<file path="config.mk">
export PLATFORM = ihp-sg13g2
export DESIGN_NAME = issue_pipe
export DESIGN_NICKNAME = d
export VERILOG_FILES = /design/src/rtl/issue_pipe_pkg.sv /design/src/rtl/issue_lane.sv /design/src/rtl/issue_pipe.sv
export SDC_FILE = /design/constraint.sdc
export NUM_CORES = 1
export LEC_CHECK = 0
export ABC_AREA = 0
export BUFFER_PORTS_ARGS = -buffer_cell sg13g2_buf_1
export CELL_PAD_IN_SITES_DETAIL_PLACEMENT = 1
export CELL_PAD_IN_SITES_GLOBAL_PLACEMENT = 1
export CORE_MARGIN = 17
export CORE_UTILIZATION = 35
export CTS_CLUSTER_DIAMETER = 200
export CTS_CLUSTER_SIZE = 5
export DETAILED_ROUTE_END_ITERATION = 10
export HOLD_SLACK_MARGIN = 0.1
export PLACE_DENSITY = 0.82
export SLEW_MARGIN = 10
export SYNTH_ARGS = -nofsm -noshare
export SYNTH_HDL_FRONTEND = slang
export SYNTH_SLANG_ARGS = --single-unit
</file>
<file path="constraint.sdc">
create_clock -name clock -period 3.65 [get_ports clock]
set_input_delay 0.5475 -clock clock [delete_from_list [all_inputs] [get_ports clock]]
set_output_delay 0.5475 -clock clock [all_outputs]
set_load 0.02 [all_outputs]
</file>
<file path="src/rtl/issue_pipe_pkg.sv">
// Shared types for the issue stage: ID->IS and IS->EX packets and issue state.
// Also hosts the operand bypass and the packet translation helpers.
package issue_pipe_pkg;

    localparam int XLEN            = 32;
    localparam int PHYS_REG_IDX_SZ = 5;
    localparam int ROB_IDX_SZ      = 4;

    typedef enum logic [1:0] {
        RUN       = 2'd0,
        HALT_PEND = 2'd1,
        HALTED    = 2'd2
    } issue_state_e;

    typedef struct packed {
        logic [PHYS_REG_IDX_SZ:0] reg_num;
    } phys_reg_t;

    typedef struct packed {
        logic [31:0]           inst;
        logic [XLEN-1:0]       PC;
        logic [XLEN-1:0]       NPC;
        logic [1:0]            opa_select;
        logic [3:0]            opb_select;
        phys_reg_t             src1_reg;
        phys_reg_t             src2_reg;
        phys_reg_t             dest_reg;
        logic [4:0]            alu_func;
        logic                  rd_mem;
        logic                  wr_mem;
        logic                  cond_branch;
        logic                  uncond_branch;
        logic                  halt;
        logic                  illegal;
        logic                  csr_op;
        logic [2:0]            function_type;
        logic [ROB_IDX_SZ-1:0] rob_index;
        logic                  has_dest;
        logic [1:0]            issued_fu_index;
        logic [4:0]            arch_dest_reg_num;
    } ID_IS_PACKET;

    typedef struct packed {
        logic                     valid;
        logic [31:0]              inst;
        logic [XLEN-1:0]          PC;
        logic [XLEN-1:0]          NPC;
        logic [XLEN-1:0]          rs1_value;
        logic [XLEN-1:0]          rs2_value;
        logic [1:0]               opa_select;
        logic [3:0]               opb_select;
        logic [PHYS_REG_IDX_SZ:0] dest_reg_idx;
        logic [4:0]               alu_func;
        logic                     rd_mem;
        logic                     wr_mem;
        logic                     cond_branch;
        logic                     uncond_branch;
        logic                     halt;
        logic                     illegal;
        logic                     csr_op;
        logic [2:0]               function_type;
        logic [ROB_IDX_SZ-1:0]    rob_index;
        logic                     has_dest;
        logic [1:0]               issued_fu_index;
        logic [4:0]               arch_dest_reg_num;
    } IS_EX_PACKET;

    // Physical reg 0 is hardwired zero, so a broadcast to it never forwards.
    function automatic logic [XLEN-1:0] bypass(
        input logic                     cdb_valid,
        input logic [PHYS_REG_IDX_SZ:0] cdb_tag,
        input logic [XLEN-1:0]          cdb_data,
        input logic [PHYS_REG_IDX_SZ:0] reg_num,
        input logic [XLEN-1:0]          rf_data
    );
        logic hit;
        hit = cdb_valid && (cdb_tag == reg_num) && (reg_num != '0);
        return hit ? cdb_data : rf_data;
    endfunction

    function automatic IS_EX_PACKET is_ex_from_id(
        input ID_IS_PACKET     p,
        input logic [XLEN-1:0] op1,
        input logic [XLEN-1:0] op2
    );
        IS_EX_PACKET r;
        r                   = '0;
        r.valid             = 1'b1;
        r.inst              = p.inst;
        r.PC                = p.PC;
        r.NPC               = p.NPC;
        r.rs1_value         = op1;
        r.rs2_value         = op2;
        r.opa_select        = p.opa_select;
        r.opb_select        = p.opb_select;
        r.dest_reg_idx      = p.dest_reg.reg_num;
        r.alu_func          = p.alu_func;
        r.rd_mem            = p.rd_mem;
        r.wr_mem            = p.wr_mem;
        r.cond_branch       = p.cond_branch;
        r.uncond_branch     = p.uncond_branch;
        r.halt              = p.halt;
        r.illegal           = p.illegal;
        r.csr_op            = p.csr_op;
        r.function_type     = p.function_type;
        r.rob_index         = p.rob_index;
        r.has_dest          = p.has_dest;
        r.issued_fu_index   = p.issued_fu_index;
        r.arch_dest_reg_num = p.arch_dest_reg_num;
        return r;
    endfunction

endpackage

</file>
<file path="src/rtl/issue_lane.sv">
// One issue lane: operand capture with CDB bypass, output register to EX
// and the lane's handoff counter.
module issue_lane
    import issue_pipe_pkg::*;
#(
    parameter int CNT_W = 32
) (
    input  logic                     clock,
    input  logic                     reset_n,
    input  logic                     capture,
    input  logic                     squash,
    input  logic                     ex_ready,
    input  ID_IS_PACKET              id_pkt,
    output logic [PHYS_REG_IDX_SZ:0] rs1_idx,
    output logic [PHYS_REG_IDX_SZ:0] rs2_idx,
    input  logic [XLEN-1:0]          rs1_data,
    input  logic [XLEN-1:0]          rs2_data,
    input  logic                     cdb_valid,
    input  logic [PHYS_REG_IDX_SZ:0] cdb_tag,
    input  logic [XLEN-1:0]          cdb_data,
    output logic                     is_valid,
    output IS_EX_PACKET              is_packet,
    output logic [CNT_W-1:0]         issue_count
);

    logic              valid_q, valid_d;
    IS_EX_PACKET       pkt_q, pkt_d;
    logic [CNT_W-1:0]  cnt_q, cnt_d;
    logic              handoff;
    logic [XLEN-1:0]   op1, op2;

    always_comb begin
        rs1_idx = id_pkt.src1_reg.reg_num;
        rs2_idx = id_pkt.src2_reg.reg_num;
        op1     = bypass(cdb_valid, cdb_tag, cdb_data, rs1_idx, rs1_data);
        op2     = bypass(cdb_valid, cdb_tag, cdb_data, rs2_idx, rs2_data);
        handoff = valid_q && ex_ready;

        valid_d = valid_q;
        pkt_d   = pkt_q;
        cnt_d   = cnt_q;

        if (handoff && !squash) begin
            cnt_d = cnt_q + CNT_W'(1);
        end

        // Squash beats capture; a held packet stays put until EX takes it.
        if (squash) begin
            valid_d = 1'b0;
        end else if (capture) begin
            valid_d = 1'b1;
            pkt_d   = is_ex_from_id(id_pkt, op1, op2);
        end else if (handoff) begin
            valid_d = 1'b0;
        end
    end

    always_ff @(posedge clock or negedge reset_n) begin
        if (!reset_n) begin
            valid_q <= 1'b0;
            pkt_q   <= '0;
            cnt_q   <= '0;
        end else begin
            valid_q <= valid_d;
            pkt_q   <= pkt_d;
            cnt_q   <= cnt_d;
        end
    end

    always_comb begin
        is_packet       = pkt_q;
        is_packet.valid = valid_q;
    end

    assign is_valid    = valid_q;
    assign issue_count = cnt_q;

endmodule

</file>
<file path="src/rtl/issue_pipe.sv">
// Issue stage top: per-lane ready/capture steering and the halt/squash FSM
// around ISSUE_WIDTH issue_lane instances.
module issue_pipe
    import issue_pipe_pkg::*;
#(
    parameter int ISSUE_WIDTH = 2,
    parameter int CNT_W       = 32
) (
    input  logic                                       clock,
    input  logic                                       reset_n,
    input  logic [ISSUE_WIDTH-1:0]                     id_valid,
    input  ID_IS_PACKET [ISSUE_WIDTH-1:0]              id_pkt,
    output logic [ISSUE_WIDTH-1:0]                     id_ready,
    output logic [ISSUE_WIDTH-1:0][PHYS_REG_IDX_SZ:0]  rs1_preg_idx,
    output logic [ISSUE_WIDTH-1:0][PHYS_REG_IDX_SZ:0]  rs2_preg_idx,
    input  logic [ISSUE_WIDTH-1:0][XLEN-1:0]           rs1_preg_data,
    input  logic [ISSUE_WIDTH-1:0][XLEN-1:0]           rs2_preg_data,
    input  logic                                       cdb_valid,
    input  logic [PHYS_REG_IDX_SZ:0]                   cdb_tag,
    input  logic [XLEN-1:0]                            cdb_data,
    input  logic                                       squash,
    input  logic [ISSUE_WIDTH-1:0]                     ex_ready,
    output logic [ISSUE_WIDTH-1:0]                     is_valid,
    output IS_EX_PACKET [ISSUE_WIDTH-1:0]              is_packet,
    output logic                                       halted,
    output logic [ISSUE_WIDTH-1:0][CNT_W-1:0]          issue_count
);

    issue_state_e            state_q;
    logic                    halted_q;
    logic                    run;
    logic                    lane_squash;
    logic                    blocked;
    logic                    halt_cap;
    logic                    halt_out;
    logic [ISSUE_WIDTH-1:0]  capture;

    // Lanes above the first halting lane are dropped so nothing younger
    // than the halt reaches EX.
    always_comb begin
        run         = (state_q == RUN);
        lane_squash = squash && (state_q != HALTED);
        blocked     = 1'b0;
        halt_cap    = 1'b0;
        halt_out    = 1'b0;
        id_ready    = '0;
        capture     = '0;
        for (int i = 0; i < ISSUE_WIDTH; i++) begin
            id_ready[i] = run && !squash && (!is_valid[i] || ex_ready[i]);
            capture[i]  = id_valid[i] && id_ready[i] && !blocked;
            if (capture[i] && id_pkt[i].halt) begin
                blocked  = 1'b1;
                halt_cap = 1'b1;
            end
            halt_out = halt_out ||
                       (is_valid[i] && ex_ready[i] && is_packet[i].halt);
        end
    end

    always_ff @(posedge clock or negedge reset_n) begin
        if (!reset_n) begin
            state_q  <= RUN;
            halted_q <= 1'b0;
        end else begin
            unique case (state_q)
                RUN: begin
                    if (!squash && halt_cap) begin
                        state_q <= HALT_PEND;
                    end
                end
                HALT_PEND: begin
                    if (squash) begin
                        state_q <= RUN;
                    end else if (halt_out) begin
                        state_q  <= HALTED;
                        halted_q <= 1'b1;
                    end
                end
                HALTED: begin
                    state_q <= HALTED;
                end
                default: begin
                    state_q  <= RUN;
                    halted_q <= 1'b0;
                end
            endcase
        end
    end

    assign halted = halted_q;

    for (genvar g = 0; g < ISSUE_WIDTH; g++) begin : g_lane
        issue_lane #(
            .CNT_W (CNT_W)
        ) u_lane (
            .clock       (clock),
            .reset_n     (reset_n),
            .capture     (capture[g]),
            .squash      (lane_squash),
            .ex_ready    (ex_ready[g]),
            .id_pkt      (id_pkt[g]),
            .rs1_idx     (rs1_preg_idx[g]),
            .rs2_idx     (rs2_preg_idx[g]),
            .rs1_data    (rs1_preg_data[g]),
            .rs2_data    (rs2_preg_data[g]),
            .cdb_valid   (cdb_valid),
            .cdb_tag     (cdb_tag),
            .cdb_data    (cdb_data),
            .is_valid    (is_valid[g]),
            .is_packet   (is_packet[g]),
            .issue_count (issue_count[g])
        );
    end

endmodule

</file>
==> results of run 1 <==
[worst max path at each step]
stage | from | end | slack, ns
after floorplan | ex_ready[0] | id_ready[0] | 2.15
after global placement | squash | g_lane[0].u_lane.is_packet[12] | 0.91
after detailed placement | squash | g_lane[0].u_lane.is_packet[16] | 0.82
after CTS | state_q[1] | g_lane[0].u_lane.is_packet[163] | 1.17
after global routing | state_q[1] | g_lane[0].u_lane.is_packet[163] | 0.93
final | squash | g_lane[0].u_lane.is_packet[163] | 1.12
[placed cells by master, fill, tap and decap left out, types with 2 or more instances in the layout]
cell	count
buf_1	1217
dfrbpq_1	467
mux2_1	269
inv_1	172
nor3_1	138
a21oi_1	136
o21ai_1	132
a22oi_1	129
buf_16	113
xnor2_1	71
nand2_1	27
nand4_1	25
nand3_1	24
xor2_1	13
nor2_1	10
or2_1	9
nand2b_1	7
and4_1	7
nor4_1	5
and3_1	5
and2_1	5
buf_2	4
nor4_2	3
nor2_2	2
and3_2	2
a21oi_2	2
or4_1	2
a21o_1	2
[layout make-up]
| type | instances | area share |
|---|---|---|
| Multi-Input combinational cell | 1030 | 0.2500 |
| Clock buffer | 114 | 0.1020 |
| Sequential cell | 467 | 0.4533 |
| Inverter | 173 | 0.01869 |
| Timing Repair Buffer | 1222 | 0.1760 |
[cell families after synthesis]
logic type | Yosys count
compound gates | 402
xor+xnor | 84
buf+inv | 380
flops | 467
mux | 269
simple gates | 275
[critical path: stages]
cell and delay (ns):
buf_1 0.11, nand2b_1 0.18, nor4_2 0.46, buf_1 0.31, buf_1 0.19, buf_1 0.21, buf_1 0.24, buf_1 0.26
mux2_1 0.22
[power breakdown]
part / internal, W / switching, W
logic: 0.00195 / 0.00338
registers: 0.00986 / 0.000921
clock network: 0.00450 / 0.00194
total: 0.0163 / 0.00624
[routing by layer]
layer | part of all wire | global-route usage | wire length [µm]
Metal3 | 0.44 | 0.2030 | 60920
Metal2 | 0.51 | 0.3175 | 70600
Metal5 | 0.0012 | 0 | 169
Metal4 | 0.040 | 0.002820 | 5507
[state kept, by name, summed over array words and instances (netlist names)]
register                   cells
g_lane.u_lane.issue_count     64
halted                         1
g_lane.u_lane.is_valid         2
state_q                        2
g_lane.u_lane.is_packet      398
[metrics by stage]
step                      instance area (µm²)  utilization
final                                   50470       0.4607
after global routing                    50470       0.4607
after CTS                               50470       0.4607
after detailed placement                45320       0.4137
after global placement                  45320       0.4137
after floorplan                         38920            -
==> results.md, run 1 <==
* Port buffer count at 960
* Synthesis Warnings at 1
* Nets at 3473
* Num CTS Buffers at 111
* Antenna Cells at 0
* Vias in the first global route at 20200
* Outcome: finished, violations left
* Global-route wire length before repair at 190400 µm
* Largest family of logic cells by synthesized area: multiplexers
* Max-fanout violation count at 1
* Share of layout cells above drive strength 1 at 0.04358
* LEAKAGE at 3754 nW
* Routed WL at 137200 µm
* Reg2Reg Setup Slack at 1.20 ns
* # Post-CTS Setup Buffers at 0
* Fill cells at 7263
* Mux contribution to synthesized area at 0.1254
* Final ANT Viol Nets at 0
* Die W at 367.4 µm
* Most frequent cell after synthesis: dfrbpq_1
* Routability-driven placement congestion ratio at 0.6570
* Area fraction in compound gates after synthesis at 0.1002
* Synth area leader: dfrbpq_1
* Storage cell area at 0.02288 mm²
* Routed WL per cell at 45.64 µm
* Top cell type's share of synthesized area at 0.5880
* F_max at 394.8 MHz
* Max-slew violations at 0
* Crit path required time at 3.86 ns
* Detailed Routing Iterations Pass 1 at 4
* Area delta synth->final at 29.70%
* Clock Pin Slew Worst Setup and Hold Paths at 0.02 ns
* Via count at 19620
* Failing checks: fanout limit
* Top cells by count, synth: dfrbpq_1, mux2_1, inv_1
* Core area at 0.1096 mm²
* Hold crit path type: flip-flop to flip-flop
* Initial DRC Count at 1489
* Post-CTS Resized at 0
* Worst flop-to-flop path endpoint: g_lane[0].u_lane.is_packet[163]
* Worst skew pair latency at 0.35 ns
* Multi-input gate area at 0.01262 mm²
* Tap cells at 0
* Crit path capture type: flip-flop
* Avg Inst Size Synth at 20.73 µm²
* Prevailing post-synth register cell: dfrbpq_1
* Antenna violations before repair at 2
* Startpoint types: input pin
* Grt total ovfl at 0
* DP HPWL at 107200 µm
* Max rail drop VDD at 5.031 mV
* Min Clock Period, post-route at 2.533 ns
* Worst setup slack after layout at 1.117 ns
* Hold Path Origin: g_lane[0].u_lane.is_packet[95]
* Num rows at 87
* MaxCap Viol Count at 0
* Cell Area, Synth at 0.03892 mm²
* Tcrit/Tclk final at 0.6939
* Post-Syn Instances at 1877
* CTS Buffer Depth at 3
* H-tree depth at 4
* Die Area at 0.1350 mm²
* Vias per cell at 6.526
* Simple-Gate Fraction of Synth Area at 0.06719
* RSZ-0062 raised after global routing: no
* Setup TNS at 0 ns
* CP Max Fanout at 8
* Seq/Total Area, Yosys at 0.5880
* P per Cell Area at 446.9 mW/mm²
* Hold Path Depth at 2
* Layout Skew at 0.02433 ns
* Worst R2R Start: state_q[1]
* # IOs at 961
* CTS tree: done
* WS Path Type: input pin to flip-flop
* Hold Buf Count CTS at 0
* Crit path DAT at 2.74 ns
* Worst Tran Pin Value at 0.5541 ns
* Synthesized flop and latch total at 467
* Initial Util at 0.3552
* GRT Resource Usage Total at 0.1280
* Die Y at 367.4 µm
* DRC at 0
* Setup violators final at 0
* Worst r2r path cells at 8
* Yosys cell types at 35
* Synth top area cells: dfrbpq_1, mux2_1, a22oi_1
* Pin count of the biggest net entering global routing at 17
* Min-Delay Endpoint: g_lane[0].u_lane.is_packet[95]
* Clock sink count at 467
* Placement Setup Slack at 0.8250 ns
* Root Buffer: buf_16
* Xor/xnor share of the synthesized area at 0.03134
* Worst relative slew slack at 0.7790
* Total chip power at 0.02256 W
* Dpl cells at 2892
* Syn Nets at 2345
* Final hold slack at 0.2916 ns
* Hold Fails Final Rpt at 0
* Finished Layout Cells at 3006
Power figures use the tool's default switching activity.
==> inputs of run 2 (changes only) <==
Clock period 3.65 ns to 2.4 ns, I/O delays scaled along.
==> run 2 against run 1 <==
  * The flow still finishes with violations (fanout limit)
  * Final cell count up 4.5%
  * Wire length increased by 10%
  * Count of clock-buffer cells in the layout is the same
  * Register-to-register slack lost 0.71 ns
  * Power is 55% higher
  * Global-route usage is 0.20 points higher
  * Via count increased by 7.6%
  * Critical endpoint is now g_lane[0].u_lane.issue_count[22]
==> results.md, run 2 (synthesized netlist as in run 1, its figures left out) <==
* Failing checks: fanout limit (unchanged)
* DP HPWL at 107100 µm (was 107200 µm)
* Clock sink count at 467 (unchanged)
* Worst skew pair latency at 0.33 ns (was 0.35 ns)
* Worst Tran Pin Value at 0.5860 ns (was 0.5541 ns)
* Num rows at 87 (unchanged)
* Detailed Routing Iterations Pass 1 at 5 (was 4)
* Fill cells at 7219 (was 7263)
* Port buffer count at 960 (unchanged)
* WS Path Type: flip-flop to flip-flop (was input pin to flip-flop)
* Global-route wire length before repair at 193300 µm (was 190400 µm)
* MaxCap Viol Count at 0 (unchanged)
* Clock Pin Slew Worst Setup and Hold Paths at 0.02 ns (about the same)
* Crit path required time at 2.61 ns (was 3.86 ns)
* Hold Fails Final Rpt at 0 (unchanged)
* Setup crit start: state_q[0] (was squash)
* Setup violators final at 0 (unchanged)
* Core area at 0.1096 mm² (unchanged)
* Antenna violations before repair at 3 (was 2)
* Num CTS Buffers at 111 (unchanged)
* Startpoint types: flip-flop (was input pin)
* Grt total ovfl at 0 (unchanged)
* Max stage delay on crit path at 0.26 ns (was 0.46 ns)
* Max-slew violations at 0 (unchanged)
* Worst flop-to-flop path endpoint: g_lane[0].u_lane.issue_count[22] (was g_lane[0].u_lane.is_packet[163])
* Pin count of the biggest net entering global routing at 17 (unchanged)
* LEAKAGE at 3639 nW (was 3754 nW)
* Setup TNS at 0 ns (unchanged)
* Layout Skew at 0.01190 ns (was 0.02433 ns)
* Most frequent cells in the layout: buf_1, dfrbpq_1, mux2_1 (unchanged)
* DRC at 0 (unchanged)
* Routed WL at 150900 µm (was 137200 µm)
* Min-Delay Endpoint: g_lane[1].u_lane.is_packet[53] (was g_lane[0].u_lane.is_packet[95])
* Worst r2r path cells at 8 (unchanged)
* Vias per cell at 6.720 (was 6.526)
* Max-fanout violation count at 1 (unchanged)
* Worst relative slew slack at 0.7663 (was 0.7790)
* Share of layout cells above drive strength 1 at 0.05251 (was 0.04358)
* Placement Setup Slack at 0.2965 ns (was 0.8250 ns)
* Commonest non-fill, non-tap cell in the layout: buf_1 (unchanged)
* Cell Chain, Critical Path: buf_1 > nand2b_2 > a21oi_2 > buf_1 > and4_2 > buf_1 > nand3_1 > xnor2_1 (was buf_1 > nand2b_1 > nor4_2 > buf_1 > buf_1 > buf_1 > buf_1 > buf_1 > mux2_1)
* Via count at 21110 (was 19620)
* Tcrit/Tclk final at 0.7942
* Initial Util at 0.3552 (unchanged)
* Cell family with most CP delay: simple AND/OR/NAND/NOR gates (was buffers and inverters)
* Routability-driven placement congestion ratio at 0.6442 (was 0.6570)
* Initial DRC Count at 1833 (was 1489)
* RSZ-0062 raised after global routing: no (unchanged)
* # Post-CTS Setup Buffers at 0 (unchanged)
* Worst R2R Start: state_q[0] (was state_q[1])
* Reg2Reg Setup Slack at 0.49 ns (was 1.20 ns)
* CP Max Fanout at 8 (unchanged)
* Nets at 3609 (was 3473)
* # IOs at 961 (unchanged)
* Hold crit path type: input pin to flip-flop (was flip-flop to flip-flop)
* Area delta synth->final at 35.07% (was 29.70%)
* Vias in the first global route at 20600 (was 20200)
* Crit path capture type: flip-flop (unchanged)
* Die Area at 0.1350 mm² (unchanged)
* P per Cell Area at 663.9 mW/mm² (was 446.9 mW/mm²)
* Min Clock Period, post-route at 1.906 ns
* Max reg flops at 398 (unchanged)
* H-tree depth at 4 (unchanged)
* GRT Resource Usage Total at 0.1299 (was 0.1280)
* CP max-delay cell: and4_2 (was nor4_2)
* CTS tree: done (unchanged)
* Total chip power at 0.03490 W (was 0.02256 W)
* Worst setup slack after layout at 0.4938 ns (was 1.117 ns)
* Die W at 367.4 µm (unchanged)
* F_max at 524.6 MHz
* Buffer and inverter count on the worst path at 3 (was 6)
* Hold Path Depth at 3 (was 2)
* Most used cell, CP: buf_1 (unchanged)
* CTS Buffer Depth at 3 (unchanged)
* Outcome: finished, violations left (unchanged)
* Tap cells at 0 (unchanged)
* Crit path DAT at 2.12 ns (was 2.74 ns)
* Final ANT Viol Nets at 0 (unchanged)
* Max rail drop VDD at 14.24 mV (was 5.031 mV)
* Routed WL per cell at 48.02 µm (was 45.64 µm)
* Hold Path Origin: rs2_preg_data[46] (was g_lane[0].u_lane.is_packet[95])
* Antenna Cells at 0 (unchanged)
* Root Buffer: buf_16 (unchanged)
* Die Y at 367.4 µm (unchanged)
==> run 2: how the worst max path moves through the flow <==
| stage | end | slack (ns) | cells past startpoint |
|---|---|---|---|
| finish | g_lane[0].u_lane.issue_count[22] | 0.49 | 8 |
| global route | g_lane[0].u_lane.issue_count[22] | 0.43 | 8 |
| CTS | g_lane[0].u_lane.is_packet[160] | 0.49 | 7 |
| detailed placement | g_lane[0].u_lane.is_packet[151] | 0.30 | 8 |
| global placement | g_lane[0].u_lane.is_packet[148] | 0.35 | 8 |
| floorplan | g_lane[0].u_lane.issue_count[28] | 1.05 | 8 |
==> run 2: repair_timing <==
item,4_1_cts,5_1_grt
gates resized for setup,0,0
hold buffers,0,107
hold endpoints to repair,0,107
==> run 2: worst min-delay path, delay by kind of cell <==
family	cells	cell delay [ns]
compound gates	2	0.09
buf+inv	1	0.05
==> run 2: metrics by stage <==
stage,area [µm²],std cells,hold WS (ns),util
final,52560,3142,0.2054,0.4798
after global routing,52560,3142,0.08128,0.4798
after CTS,50810,3035,0.1060,0.4638
after detailed placement,45660,2921,0.2709,0.4168
after global placement,45660,2921,0.2686,0.4168
after floorplan,38920,1877,0.3199,-
==> run 2: area by class of cell <==
class | count | area (µm²) | area share
inverter | 173 | 943.5 | 0.01795
timing repair buffer | 1358 | 10970 | 0.2087
multi-input combinational | 1030 | 12620 | 0.2401
clock buffer | 114 | 5149 | 0.09797
sequential | 467 | 22880 | 0.4353
==> run 2: routing by layer <==
metal,part of all wire,wire (µm),up-vias,global-route usage
Metal1,-,-,9400,-
Metal5,0.0029,444,-,0.0005489
Metal3,0.42,63950,1044,0.2040
Metal4,0.068,10250,25,0.009948
Metal2,0.51,76240,10650,0.3174
==> run 2: report_power, final <==
group	internal [W]	switching (W)
Combinational	0.00309	0.00541
Sequential	0.0150	0.00147
Clock	0.00685	0.00307
==> inputs of run 3 (changes only) <==
Settings changed: ABC_AREA 0 to 1, PLACE_DENSITY 0.82 to 0.84.
Clock period 2.4 ns to 1.8 ns, I/O delays scaled along.
==> run 3 against run 2 <==
  * The run ends with fanout limit, setup timing unresolved
  * Sequential share of layout area down 1.6 points
  * Largest cell class unchanged
  * Cell area grew 3.8%
  * Synthesized area shrank 8.0%
  * Wire length up 18%
  * Largest power group unchanged
  * Critical path depth up 2
==> results.md, run 3 <==
* Worst setup endpoint: g_lane[0].u_lane.issue_count[17] (was g_lane[0].u_lane.issue_count[22])
* Nets at 3685 (was 3609)
* DRC at 0 (unchanged)
* Seq/Total Area, Yosys at 0.6394 (was 0.5880)
* Worst setup slack after layout at -0.04102 ns (was 0.4938 ns)
* Top cell type's share of synthesized area at 0.6394 (was 0.5880)
* Worst R2R Start: g_lane[0].u_lane.issue_count[8] (was state_q[0])
* Via count at 22490 (was 21110)
* CTS Buffer Depth at 3 (unchanged)
* P per Cell Area at 518.8 mW/mm² (was 663.9 mW/mm²)
* Routed WL at 178600 µm (was 150900 µm)
* Vias per cell at 6.990 (was 6.720)
* Setup violators final at 2 (was 0)
* Cell Area, Synth at 0.03579 mm² (was 0.03892 mm²)
* Vias in the first global route at 21680 (was 20600)
* Max rail drop VDD at 6.937 mV (was 14.24 mV)
* CTS tree: done (unchanged)
* Initial DRC Count at 2209 (was 1833)
* Cell family with most CP delay: simple AND/OR/NAND/NOR gates (unchanged)
* Crit path DAT at 2.04 ns (was 2.12 ns)
* Initial Util at 0.3531 (was 0.3552)
* Syn Nets at 2148 (was 2345)
* Clock sink count at 467 (unchanged)
* Num rows at 84 (was 87)
* Area delta synth->final at 52.47% (was 35.07%)
* Cell Chain, Critical Path: inv_1 > nor3_1 > nand4_1 > buf_1 > buf_1 > inv_1 > nand3_1 > nor2b_2 > nand2_1 > a21oi_1 (was buf_1 > nand2b_2 > a21oi_2 > buf_1 > and4_2 > buf_1 > nand3_1 > xnor2_1)
* # IOs at 961 (unchanged)
* Synth top area cells: dfrbpq_1, mux2_1, a22oi_1 (unchanged)
* Core area at 0.1014 mm² (was 0.1096 mm²)
* Avg Inst Size Synth at 21.30 µm² (was 20.73 µm²)
* Num CTS Buffers at 111 (unchanged)
* Global-route wire length before repair at 225000 µm (was 193300 µm)
* Outcome: finished, violations left (unchanged)
* Routability-driven placement congestion ratio at 0.7440 (was 0.6442)
* Setup crit start: g_lane[0].u_lane.issue_count[8] (was state_q[0])
* Final hold slack at 0.1661 ns (was 0.2054 ns)
* Worst skew pair latency at 0.36 ns (was 0.33 ns)
* Synthesized flop and latch total at 467 (unchanged)
* Hold Fails Final Rpt at 0 (unchanged)
* CP Max Fanout at 5 (was 8)
* Wire length on Metal3 at 83530 µm (was 63950 µm)
* Startpoint types: flip-flop (unchanged)
* Tap cells at 0 (unchanged)
* Detailed Routing Iterations Pass 1 at 5 (unchanged)
* Yosys cell types at 32 (was 35)
* Crit path capture type: flip-flop (unchanged)
* Final ANT Viol Nets at 0 (unchanged)
* Layout Skew at 0.03235 ns (was 0.01190 ns)
* Post-Syn Instances at 1680 (was 1877)
* Metal4 WL at 17070 µm (was 10250 µm)
* Placement Setup Slack at -0.02386 ns (was 0.2965 ns)
* Share of layout cells above drive strength 1 at 0.06557 (was 0.05251)
* Max stage delay on crit path at 0.22 ns (was 0.26 ns)
* Crit path required time at 2.00 ns (was 2.61 ns)
* Max-slew violations at 0 (unchanged)
* Worst Tran Pin Value at 0.3534 ns (was 0.5860 ns)
* Root Buffer: buf_16 (unchanged)
* Hold crit path type: input pin to flip-flop (unchanged)
* Worst relative slew slack at 0.8590 (was 0.7663)
* Dpl cells at 2779 (was 2921)
* Reg2Reg Setup Slack at -0.04 ns (was 0.49 ns)
* Max reg flops at 398 (unchanged)
* Failing checks: fanout limit, setup timing (was fanout limit)
* Routed WL per cell at 55.51 µm (was 48.02 µm)
* Design Area, Final at 0.05456 mm² (was 0.05256 mm²)
* CP max-delay cell: dfrbpq_1 (was and4_2)
* Antenna Cells at 0 (unchanged)
* Metal2 Wirelength at 77040 µm (was 76240 µm)
* Antenna violations before repair at 1 (was 3)
* DP HPWL at 108600 µm (was 107100 µm)
* Tcrit/Tclk final at 1.023 (was 0.7942)
* MaxCap Viol Count at 0 (unchanged)
* Synth area leader: dfrbpq_1 (unchanged)
* Worst flop-to-flop path endpoint: g_lane[0].u_lane.issue_count[17] (was g_lane[0].u_lane.issue_count[22])
* Finished Layout Cells at 3218 (was 3142)
* Synthesis Warnings at 1 (unchanged)
* Prevailing post-synth register cell: dfrbpq_1 (unchanged)
* Most frequent cells in the layout: buf_1, dfrbpq_1, dlygate4sd3_1 (was buf_1, dfrbpq_1, mux2_1)
* Max-fanout violation count at 1 (unchanged)
* Min Clock Period, post-route at 1.841 ns (was 1.906 ns)
* Worst r2r path cells at 10 (was 8)
* Clock Pin Slew Worst Setup and Hold Paths at 0.02 ns (about the same)
* Die W at 353.8 µm (was 367.4 µm)
* Port buffer count at 960 (unchanged)
* Die Y at 353.8 µm (was 367.4 µm)
* Pin count of the biggest net entering global routing at 17 (unchanged)
* Post-DP Area at 0.04412 mm² (was 0.04566 mm²)
* Most frequent cell after synthesis: dfrbpq_1 (unchanged)
* H-tree depth at 4 (unchanged)
* Grt total ovfl at 0 (unchanged)
* Die Area at 0.1252 mm² (was 0.1350 mm²)
* LEAKAGE at 3038 nW (was 3639 nW)
* F_max at 543.2 MHz (was 524.6 MHz)
* Commonest non-fill, non-tap cell in the layout: buf_1 (unchanged)
* GRT Resource Usage Total at 0.1668 (was 0.1299)
* Buffer and inverter count on the worst path at 4 (was 3)
* Worst path depth at 10 (was 8)
* Top cells by count, synth: dfrbpq_1, mux2_1, inv_1 (unchanged)
* Setup TNS at -0.04604 ns (was 0 ns)
* WS Path Type: flip-flop to flip-flop (unchanged)
-- run 3: area by class of cell --
cell class | instances | area [µm²]
clock buffer | 114 | 5149
fill | 6389 | 46790
inverter | 195 | 1069
multi-input combinational | 900 | 10960
sequential | 467 | 22880
timing repair buffer | 1542 | 14510
-- run 3: repair_timing --
item	in CTS	in global routing
hold buffers	275	45
endpoints found under the hold margin	275	42
resized for setup	0	11
endpoints found under the setup margin	0	73
setup buffers	0	5
-- run 3: worst min path at each step --
stage,startpoint,end,depth (start not counted)
final,rs1_preg_data[52],g_lane[1].u_lane.is_packet[91],3
after global routing,rs2_preg_data[56],g_lane[1].u_lane.is_packet[63],3
after CTS,id_pkt[255],g_lane[1].u_lane.is_packet[160],2
after detailed placement,g_lane[1].u_lane.is_packet[91],g_lane[1].u_lane.is_packet[91],2
after global placement,g_lane[0].u_lane.issue_count[31],g_lane[0].u_lane.issue_count[31],1
after floorplan,g_lane[0].u_lane.is_valid,g_lane[0].u_lane.is_valid,2
-- run 3: worst register-to-register path: cells and delay by family, from the launching register on --
kind / cells / stage delay, ns
AOI/OAI and AO/OA: 1 / 0.15
buffers and inverters: 4 / 0.49
DFF: 1 / 0.22
and+or+nand+nor: 5 / 0.83
-- run 3: cell families after synthesis --
group,count (synthesis),synth area share
buffers and inverters,313,0.05532
and+or+nand+nor,282,0.06587
AOI/OAI and AO/OA,301,0.08367
DFF,467,0.6394
xor gates and xnor gates,49,0.01988
muxes,268,0.1359
-- run 3: report_power, final --
| group | internal [W] | switching [W] | total, W |
|---|---|---|---|
| clock | 0.00914 | 0.00439 | 0.0135 |
| combinational | 0.000597 | 0.000618 | 0.00122 |
| sequential | 0.0136 | 0 | 0.0136 |
| total | 0.0233 | 0.00501 | 0.0283 |
-- run 3: stage by stage --
step | power [W] | util
after floorplan | 0.01375 | -
after global routing | 0.02867 | 0.5384
after detailed placement | 0.01430 | 0.4353
final | 0.02831 | 0.5384
after CTS | 0.02773 | 0.5304
after global placement | 0.01428 | 0.4351
-- run 3: layer usage --
metal | share of wire | global-route usage | vias up
Metal5 | 0.0055 | 0.002512 | -
Metal4 | 0.096 | 0.01324 | 102
Metal3 | 0.47 | 0.2820 | 1811
Metal2 | 0.43 | 0.3795 | 11440
Metal1 | - | - | 9136
